`src/rtl/decimation_2x_scheduler_if.sv`:
```
// Frame-memory and engine bus for the 2x2 decimation scheduler.
// Master side is the scheduler; slave side is memory plus engine.
interface decimation_2x_scheduler_if #(
  parameter int ADDR_W = 15
);
  logic              rd_en;
  logic [ADDR_W-1:0] rd_addr;
  logic [7:0]        rd_data;
  logic              eng_start;
  logic [7:0]        eng_pixel;
  logic              eng_valid;
  logic              eng_done;
  logic [7:0]        eng_result;
  logic              wr_en;
  logic [ADDR_W-1:0] wr_addr;
  logic [7:0]        wr_data;

  modport master (
    output rd_en, rd_addr,
    input  rd_data,
    output eng_start, eng_pixel, eng_valid,
    input  eng_done, eng_result,
    output wr_en, wr_addr, wr_data
  );

  modport slave (
    input  rd_en, rd_addr,
    output rd_data,
    input  eng_start, eng_pixel, eng_valid,
    output eng_done, eng_result,
    input  wr_en, wr_addr, wr_data
  );
endinterface

```
`src/rtl/decimation_2x_scheduler.sv`:
```
// Walks a frame in 2x2 blocks, feeds each block to the engine
// and writes the engine result to the half-size destination frame.
module decimation_2x_scheduler #(
  parameter int IMG_W    = 160,
  parameter int IMG_H    = 120,
  parameter int ADDR_W   = 15,
  parameter int WAIT_MAX = 15
) (
  input  logic              clk,
  input  logic              reset_n,
  input  logic              start,
  input  logic [ADDR_W-1:0] src_base,
  input  logic [ADDR_W-1:0] dst_base,
  output logic              busy,
  output logic              done,
  output logic              error,
  decimation_2x_scheduler_if.master bus
);

  localparam int BW = IMG_W / 2;
  localparam int BH = IMG_H / 2;
  localparam int XW = $clog2(BW + 1);
  localparam int YW = $clog2(BH + 1);
  localparam int TW = $clog2(WAIT_MAX + 1);
  localparam logic [ADDR_W-1:0] ROW_STEP = ADDR_W'(IMG_W);
  localparam logic [ADDR_W-1:0] ROW_STEP2 = ADDR_W'(2 * IMG_W);

  typedef enum logic [2:0] {
    S_IDLE, S_BLK, S_FEED, S_WAIT, S_WRITE, S_FINISH
  } state_t;

  state_t            state_q, state_d;
  logic [1:0]        k_q, k_d;
  logic [TW-1:0]     wait_q, wait_d;
  logic [XW-1:0]     bx_q, bx_d;
  logic [YW-1:0]     by_q, by_d;
  logic [ADDR_W-1:0] col_q, col_d;
  logic [ADDR_W-1:0] row_q, row_d;
  logic [ADDR_W-1:0] wptr_q, wptr_d;
  logic [7:0]        wr_data_q, wr_data_d;
  logic              error_q, error_d;

  logic              x_last;
  logic              last_blk;
  logic              timeout;
  logic [1:0]        elem;
  logic [ADDR_W-1:0] rd_addr_c;

  assign x_last   = (bx_q == XW'(BW - 1));
  assign last_blk = x_last && (by_q == YW'(BH - 1));
  assign timeout  = (wait_q == TW'(WAIT_MAX - 1));

  always_ff @(posedge clk or negedge reset_n) begin
    if (!reset_n) begin
      state_q   <= S_IDLE;
      k_q       <= '0;
      wait_q    <= '0;
      bx_q      <= '0;
      by_q      <= '0;
      col_q     <= '0;
      row_q     <= '0;
      wptr_q    <= '0;
      wr_data_q <= '0;
      error_q   <= 1'b0;
    end else begin
      state_q   <= state_d;
      k_q       <= k_d;
      wait_q    <= wait_d;
      bx_q      <= bx_d;
      by_q      <= by_d;
      col_q     <= col_d;
      row_q     <= row_d;
      wptr_q    <= wptr_d;
      wr_data_q <= wr_data_d;
      error_q   <= error_d;
    end
  end

  always_comb begin
    state_d   = state_q;
    k_d       = k_q;
    wait_d    = wait_q;
    bx_d      = bx_q;
    by_d      = by_q;
    col_d     = col_q;
    row_d     = row_q;
    wptr_d    = wptr_q;
    wr_data_d = wr_data_q;
    error_d   = error_q;
    unique case (state_q)
      S_IDLE: begin
        if (start) begin
          state_d = S_BLK;
          row_d   = src_base;
          col_d   = '0;
          bx_d    = '0;
          by_d    = '0;
          wptr_d  = dst_base;
          error_d = 1'b0;
        end
      end
      S_BLK: begin
        state_d = S_FEED;
        k_d     = '0;
        wait_d  = '0;
      end
      S_FEED: begin
        k_d = k_q + 2'd1;
        if (k_q == 2'd3) state_d = S_WAIT;
      end
      S_WAIT: begin
        wait_d = wait_q + TW'(1);
        if (bus.eng_done) begin
          state_d   = S_WRITE;
          wr_data_d = bus.eng_result;
        end else if (timeout) begin
          state_d = S_FINISH;
          error_d = 1'b1;
        end
      end
      S_WRITE: begin
        wptr_d  = wptr_q + ADDR_W'(1);
        state_d = last_blk ? S_FINISH : S_BLK;
        // Row base advances by two source rows per block row.
        if (x_last) begin
          bx_d  = '0;
          col_d = '0;
          by_d  = by_q + YW'(1);
          row_d = row_q + ROW_STEP2;
        end else begin
          bx_d  = bx_q + XW'(1);
          col_d = col_q + ADDR_W'(2);
        end
      end
      S_FINISH: state_d = S_IDLE;
      default:  state_d = S_IDLE;
    endcase
  end

  // Element 0 is read in BLK; FEED k fetches element k+1.
  assign elem = (state_q == S_FEED) ? k_q + 2'd1 : 2'd0;
  assign rd_addr_c = row_q + col_q + (elem[1] ? ROW_STEP : '0)
                   + ADDR_W'(elem[0]);

  always_comb begin
    bus.rd_en     = 1'b0;
    bus.rd_addr   = '0;
    bus.eng_start = 1'b0;
    bus.eng_pixel = '0;
    bus.eng_valid = 1'b0;
    bus.wr_en     = 1'b0;
    bus.wr_addr   = '0;
    bus.wr_data   = wr_data_q;
    busy          = 1'b0;
    done          = 1'b0;
    error         = error_q;
    unique case (state_q)
      S_BLK: begin
        busy          = 1'b1;
        bus.eng_start = 1'b1;
        bus.rd_en     = 1'b1;
        bus.rd_addr   = rd_addr_c;
      end
      S_FEED: begin
        busy          = 1'b1;
        bus.eng_valid = 1'b1;
        bus.eng_pixel = bus.rd_data;
        if (k_q != 2'd3) begin
          bus.rd_en   = 1'b1;
          bus.rd_addr = rd_addr_c;
        end
      end
      S_WAIT: busy = 1'b1;
      S_WRITE: begin
        busy        = 1'b1;
        bus.wr_en   = 1'b1;
        bus.wr_addr = wptr_q;
      end
      S_FINISH: done = 1'b1;
      default: ;
    endcase
  end

endmodule

```
`src/flat_wrapper.sv`:
```
// flat-port wrapper written by rule: the top's interface ports become plain ports
module decimation_2x_scheduler_flat 
#(
  parameter int IMG_W    = 160,
  parameter int IMG_H    = 120,
  parameter int ADDR_W   = 15,
  parameter int WAIT_MAX = 15
)
  (clk, reset_n, start, src_base, dst_base, busy, done, error, bus_rd_en, bus_rd_addr, bus_rd_data, bus_eng_start, bus_eng_pixel, bus_eng_valid, bus_eng_done, bus_eng_result, bus_wr_en, bus_wr_addr, bus_wr_data);
  decimation_2x_scheduler_if #(.ADDR_W(ADDR_W)) bus_i ();
  input  logic clk;
  input  logic reset_n;
  input  logic start;
  input  logic [ADDR_W-1:0] src_base;
  input  logic [ADDR_W-1:0] dst_base;
  output logic busy;
  output logic done;
  output logic error;
  output wire logic [$bits(bus_i.rd_en)-1:0] bus_rd_en;
  output wire logic [$bits(bus_i.rd_addr)-1:0] bus_rd_addr;
  input wire logic [$bits(bus_i.rd_data)-1:0] bus_rd_data;
  output wire logic [$bits(bus_i.eng_start)-1:0] bus_eng_start;
  output wire logic [$bits(bus_i.eng_pixel)-1:0] bus_eng_pixel;
  output wire logic [$bits(bus_i.eng_valid)-1:0] bus_eng_valid;
  input wire logic [$bits(bus_i.eng_done)-1:0] bus_eng_done;
  input wire logic [$bits(bus_i.eng_result)-1:0] bus_eng_result;
  output wire logic [$bits(bus_i.wr_en)-1:0] bus_wr_en;
  output wire logic [$bits(bus_i.wr_addr)-1:0] bus_wr_addr;
  output wire logic [$bits(bus_i.wr_data)-1:0] bus_wr_data;
  assign bus_rd_en = bus_i.rd_en;
  assign bus_rd_addr = bus_i.rd_addr;
  assign bus_i.rd_data = bus_rd_data;
  assign bus_eng_start = bus_i.eng_start;
  assign bus_eng_pixel = bus_i.eng_pixel;
  assign bus_eng_valid = bus_i.eng_valid;
  assign bus_i.eng_done = bus_eng_done;
  assign bus_i.eng_result = bus_eng_result;
  assign bus_wr_en = bus_i.wr_en;
  assign bus_wr_addr = bus_i.wr_addr;
  assign bus_wr_data = bus_i.wr_data;
  decimation_2x_scheduler #(.IMG_W(IMG_W), .IMG_H(IMG_H), .ADDR_W(ADDR_W), .WAIT_MAX(WAIT_MAX)) u_core (.clk(clk), .reset_n(reset_n), .start(start), .src_base(src_base), .dst_base(dst_base), .busy(busy), .done(done), .error(error), .bus(bus_i));
endmodule
```
`config.mk`:
```
export PLATFORM = asap7
export DESIGN_NAME = decimation_2x_scheduler_flat
export DESIGN_NICKNAME = d
export VERILOG_FILES = /design/src/rtl/decimation_2x_scheduler_if.sv /design/src/rtl/decimation_2x_scheduler.sv /design/src/flat_wrapper.sv
export SDC_FILE = /design/constraint.sdc
export NUM_CORES = 1
export LEC_CHECK = 0
export ABC_AREA = 1
export ABC_CLOCK_PERIOD_IN_PS = 710
export BUFFER_PORTS_ARGS = -buffer_cell BUFx4_ASAP7_75t_R
export CAP_MARGIN = 0
export CORE_MARGIN = 2
export CORE_UTILIZATION = 35
export CORNER = TC
export CTS_BUF_LIST = BUFx16f_ASAP7_75t_R
export CTS_CLUSTER_SIZE = 8
export DETAILED_ROUTE_END_ITERATION = 8
export PLACE_DENSITY_LB_ADDON = 0.3
export SYNTH_ARGS = -nofsm -noshare
export SYNTH_HDL_FRONTEND = slang
export SYNTH_SLANG_ARGS = --single-unit
```
`constraint.sdc`:
```
# times in ps, capacitances in fF
create_clock -name clk -period 710 [get_ports clk]
set_input_delay 142 -clock clk [delete_from_list [all_inputs] [get_ports clk]]
set_output_delay 142 -clock clk [all_outputs]
set_load 5 [all_outputs]
```
== Yosys cells after proc, flatten, opt, wreduce, memory -nomap -nowiden ==
Cells that the tools add are included.
Storage, ports and cells
  RAM bits: 0
  latch bits: 0
  ROM bits: 0
  register bits: 76
  memories kept: 0
  logic and storage cells: 87
Cells by class
  reductions and logical operators: 12
  divide/modulo/power cells: 0
  multipliers: 0
  bitwise logic cells: 0
  shifts and indexed selects: 0
  eq/ne operators: 16
  $lt $le $gt $ge: 0
  mux-type cells: 39
  add/sub/neg operators: 10
Operators by type and width (number)
  $pmux 15 s2: 4
  $mux 15: 7
  $add 15x15->15: 2
  $mux 8: 2
  $add 15x1->15: 1
  $add 15x1->15 const B: 1
  $add 15x2->15 const B: 1
  $add 15x9->15 const B: 1
  $mux 3: 5
  $pmux 3 s5: 1
  $mux 7: 2
  $pmux 7 s2: 1
  $mux 6: 2
  $pmux 6 s2: 1
  $mux 1: 9
  $pmux 4 s2: 1
  $reduce_bool 2->1: 4
  $add 7x1->7 const B: 1
  $eq 7x7->1 const B: 1
  $add 6x1->6 const B: 1
  $eq 3x2->1 const B: 2
  $eq 3x3->1 const B: 2
  $eq 6x6->1 const B: 1
  $ne 2x1->1 const B: 3
  other kinds (16): 21

== Logic depth before layout (Yosys ltp) ==
  depth after elaboration: 7
  gate-level depth with buffers: 17
  gate-level depth less buffers: 16

== Worst setup path before layout ==
OpenSTA, ideal clock, no wires.
  path type: flip-flop to output port
  from: reg u_core.state_q[1]
  to: out bus_rd_addr[12]
  data required time: 568.0 ps
  stages on the path, launching flop included: 18
  path buffers: 1
  setup slack: 75.6 ps
  arrival time: 492.4 ps
  path through: DFFASRHQNx1 INVx1 AND3x4 AND2x2 AO21x1 INVx1 AO21x1 BUFx2 FAx1 INVx1 XOR2x2 AOI21x1 AOI21x1 OAI21x1 AOI21x1 OAI21x1 AND2x2 NOR2x2
On the way
  word-level cells in the longest chain between the ends: 7
  elaborated cells between the ends (all ways): 8
  classes of those cells: add/sub (2); eq/ne (2); mux (4)
Ends and longest elaborated chain
  start: declaration: line decimation_2x_scheduler.sv:32  | state_t state_q, state_d;
  start signal: assignment: line decimation_2x_scheduler.sv:66  | state_q <= state_d;
  $eq 3x2->1: line decimation_2x_scheduler.sv:141, decimation_2x_scheduler.sv:157
  $mux 2: line decimation_2x_scheduler.sv:141  | assign elem = (state_q == S_FEED) ? k_q + 2'd1 : 2'd0;
  $mux 8: line decimation_2x_scheduler.sv:142  | assign rd_addr_c = row_q + col_q + (elem[1] ? ROW_STEP : '0)
  $add 15x15->15: line decimation_2x_scheduler.sv:142
  $add 15x1->15: line decimation_2x_scheduler.sv:143  | + ADDR_W'(elem[0]);
  $mux 15: line decimation_2x_scheduler.sv:168  | if (k_q != 2'd3) begin
  $pmux 15 s2 (*): line decimation_2x_scheduler.sv:157  | unique case (state_q)
  end: declaration: line flat_wrapper.sv:20  | output wire logic [$bits(bus_i.rd_addr)-1:0] bus_rd_addr;
Every way passes the cells marked *; elsewhere a longest branch is shown, timed or not.

== Worst setup path after layout ==
  from: reg u_core.state_q[1]
  to: out bus_rd_addr[10]
Same word-level chain as after synthesis.

==> flow_metrics.env <==
export IMPL_syn2layout_area_growth_pct=23.4
export IMPL_wl_m3_um=839
export IMPL_path_clk_slew_ps=12
export IMPL_max_cap_violations=0
export IMPL_coreArea_um2=225
export IMPL_routed_via_count=6025
export IMPL_first_pass_iters=2
export IMPL_final_core_util_pct=44.5
export IMPL_first_global_vias=5662
export IMPL_cp_end_kind="output pin"
export IMPL_slowest_stage="DFFASRHQNx1"
export IMPL_whs_ps=56.3
export IMPL_setup_tns_ps=0
export IMPL_cp_num_buf_inv=6
export IMPL_nFillCells=1217
export IMPL_worstSkewPairLatency_ps=48
export IMPL_worstPathRequired_ps=568
export IMPL_yosysWarnings=1
export IMPL_final_nets=868
export IMPL_netlist_top_cells_area="DFFASRHQNx1 35%, NOR2x1 6.9%, AO21x1 6.6%"
export IMPL_finalSetupViolCount=0
export IMPL_drc=0
export IMPL_yosysTopAreaCellShare_pct=35.0
export IMPL_yosys_register_bits=75
export IMPL_antenna_cells=0
export IMPL_final_max_slew_viol_count=0
export IMPL_worst_pin_slew_ps=228
export IMPL_ys_seq_area_share_pct=35.0
export IMPL_viasPerCell=6.48
export IMPL_status="completed"
export IMPL_wl_per_cell_um=1.91
export IMPL_fin_crit_ps=685
export IMPL_drt_iter0_drc=130
export IMPL_layout_commonest_cell="BUFx4"
export IMPL_top_level_ports=103
export IMPL_cts_tree="done"
export IMPL_m4WireLength_um=155
export IMPL_crit_chain="INVx1 > AND3x4 > AND2x2 > AO21x2 > INVx1 > AO21x2 > FAx1 > BUFx3 > INVx1 > XOR2x2 > AOI21x1 > NAND2x1 > OAI21x1 > AOI21x1 > BUFx3 > AOI21x1 > OA21x2 > BUFx4"
export IMPL_numPortBuffers=102
export IMPL_die_area_um2=370
export IMPL_wl_m2_um=682
export IMPL_max_freq_ghz=1.46
export IMPL_hpwl_um=1370
export IMPL_most_common_layout_cells="102 x BUFx4, 92 x INVx1, 75 x DFFASRHQNx1, 75 x TIEHIx1, 64 x NOR2x1"
export IMPL_fin_cells=930
export IMPL_hold_class="reg2reg"
export IMPL_cts_buffer_depth=2
export IMPL_synth_area_um2=81.3
export IMPL_ant_nets=0
export IMPL_finalHoldViolations=0
export IMPL_cellPowerDensity_nw_per_um2=8770
export IMPL_rows=55
export IMPL_syn_area_per_cell_um2=0.126
export IMPL_synth_cells=643
export IMPL_drive_gt1_share_pct=31.3
export IMPL_leakage_nw=81.0
export IMPL_path_max_fanout=4
export IMPL_relSlewSlack_pct=28.7
export IMPL_worst_setup_path_type="reg2out"
export IMPL_period_share_pct=96.5
export IMPL_cts_buffers=9
export IMPL_cts_sinks=75
export IMPL_cp_top_family="compound AO/OA/AOI/OAI gates"
export IMPL_place_inst=907
export IMPL_grt_first_pass_wirelength_um=2850
export IMPL_ir_worst_vdd_uv=3040
export IMPL_clock_root_buffer="BUFx16f"
export IMPL_max_stage_delay_ps=61
export IMPL_totalWireLength_um=1770
export IMPL_initial_utilization_pct=36.1
export IMPL_finalClockSkew_ps=4.37
export IMPL_rsz0062_at_grt="false"
export IMPL_die_h_um=19.2
export IMPL_overflow=0
export IMPL_yosys_area_top_type="DFFASRHQNx1"
export IMPL_gp_congestion=0.557
export IMPL_grt_start_max_net_pins=76
export IMPL_yosysUniqueCellTypes=40
export IMPL_crit_path_start_kind="register"
export IMPL_crit_arrival_ps=543
export IMPL_die_width_um=19.2
export IMPL_grt_total_usage_pct=5.93
export IMPL_async_flop_share_pct=100
export IMPL_synthFlopType="DFFASRHQNx1"
export IMPL_h_tree_depth=3
## synth_stat cells (2+ instances only)
cell type	n
AND2x2	45
AND3x1	39
AND3x4	3
AND4x1	3
AO21x1	61
AO32x1	13
AOI21x1	36
AOI22x1	7
BUFx2	20
BUFx3	4
BUFx6f	2
DFFASRHQNx1	75
FAx1	3
INVx1	90
INVx2	8
NAND2x1	42
NAND2x2	2
NOR2x1	64
NOR2x2	8
OA211x2	3
OA21x2	26
OAI21x1	26
OAI22x1	4
OR3x1	10
OR4x1	6
XNOR2x1	2
XNOR2x2	5
XOR2x1	2
XOR2x2	23
## worst register-to-register path: cells and delay by family (launching register included)
| kind | cells | stage delay [ps] |
|---|---|---|
| AOI/OAI and AO/OA | 1 | 18 |
| and+or+nand+nor | 5 | 182 |
| DFF | 1 | 62 |
| buffers and inverters | 3 | 117 |
## sequential cells by signal, summed over array words and instances (netlist names)
signal / cells
u_core.k_q: 2
u_core.bx_q: 7
u_core.col_q: 14
u_core.error: 1
u_core.state_q: 3
u_core.row_q: 15
u_core.wait_q: 4
u_core.wptr_q: 15
u_core.by_q: 6
u_core.bus.wr_data: 8
## cell families after synthesis
group,count (synthesis),share of synthesized area (%)
compound gates,180,23.7
xor+xnor,32,6.39
fa+ha+maj,3,0.753
buf+inv,126,8.27
flops,75,35.0
other cells,1,0.0538
simple gates,226,25.8
## cell type report
| cell class | instances | area [um^2] | share of cell area (%) |
|---|---|---|---|
| Timing Repair Buffer | 114 | 11.5 | 11.4 |
| Inverter | 99 | 4.51 | 4.49 |
| Multi-Input combinational cell | 441 | 46.1 | 46.0 |
| Sequential cell | 75 | 28.4 | 28.3 |
| Tap cell | 110 | 3.21 | 3.20 |
| Tie cell | 75 | 3.28 | 3.27 |
| Clock buffer | 9 | 2.89 | 2.88 |
| Clock inverter | 7 | 0.452 | 0.451 |
## power by group
| part | leakage (nW) | internal (mW) | switching, mW |
|---|---|---|---|
| sequential | 12.0 | 0.164 | 0.0436 |
| clock | 5.04 | 0.0898 | 0.0551 |
| combinational | 63.9 | 0.226 | 0.302 |
| total | 81.0 | 0.479 | 0.401 |
## metal layers
| layer | track usage [%] | vias to the layer above | part of all wire (%) |
|---|---|---|---|
| M1 | - | 2365 | - |
| M2 | 13.0 | 3293 | 38 |
| M3 | 11.4 | 289 | 47 |
| M4 | 2.35 | 78 | 8.7 |
| M5 | 2.43 | 0 | 5.5 |
| M6 | 0 | 0 | 0 |
| M7 | 0 | - | 0 |
## stage by stage
step	power, mW	cell area [um^2]	setup WS (ps)
6_report	0.880	100	24.6
5_1_grt	0.918	100	2.99
4_1_cts	0.887	100	15.9
3_5_place_dp	0.733	96.3	32.5
3_3_place_gp	0.731	96.3	44.0
2_1_floorplan	0.626	84.5	75.6
## timing repair
item                       4_1_cts  5_1_grt
hold buffers                     0        0
setup endpoints to repair        6        4
setup buffers                    5        2
gates resized for setup          1        1
pin swaps                        3        2
## worst paths after layout
check	start	depth (start not counted)	slack, ps	endpoint
max in group asynchronous	reset_n	1	531	u_core.col_q[10]$_DFFE_PN0P_
worst max-delay path	u_core.state_q[1]$_DFFE_PN0P_	18	25	bus_rd_addr[10]
worst min-delay path	u_core.wptr_q[2]$_DFFE_PN0P_	1	56	u_core.wptr_q[2]$_DFFE_PN0P_
worst max register to register	u_core.state_q[0]$_DFFE_PN0P_	9	313	u_core.by_q[4]$_DFFE_PN0P_
min in group asynchronous	reset_n	1	118	u_core.wptr_q[8]$_DFFE_PN0P_
worst min register to register	u_core.wptr_q[2]$_DFFE_PN0P_	1	56	u_core.wptr_q[2]$_DFFE_PN0P_
Note: power is estimated with default switching activity, not from simulation.
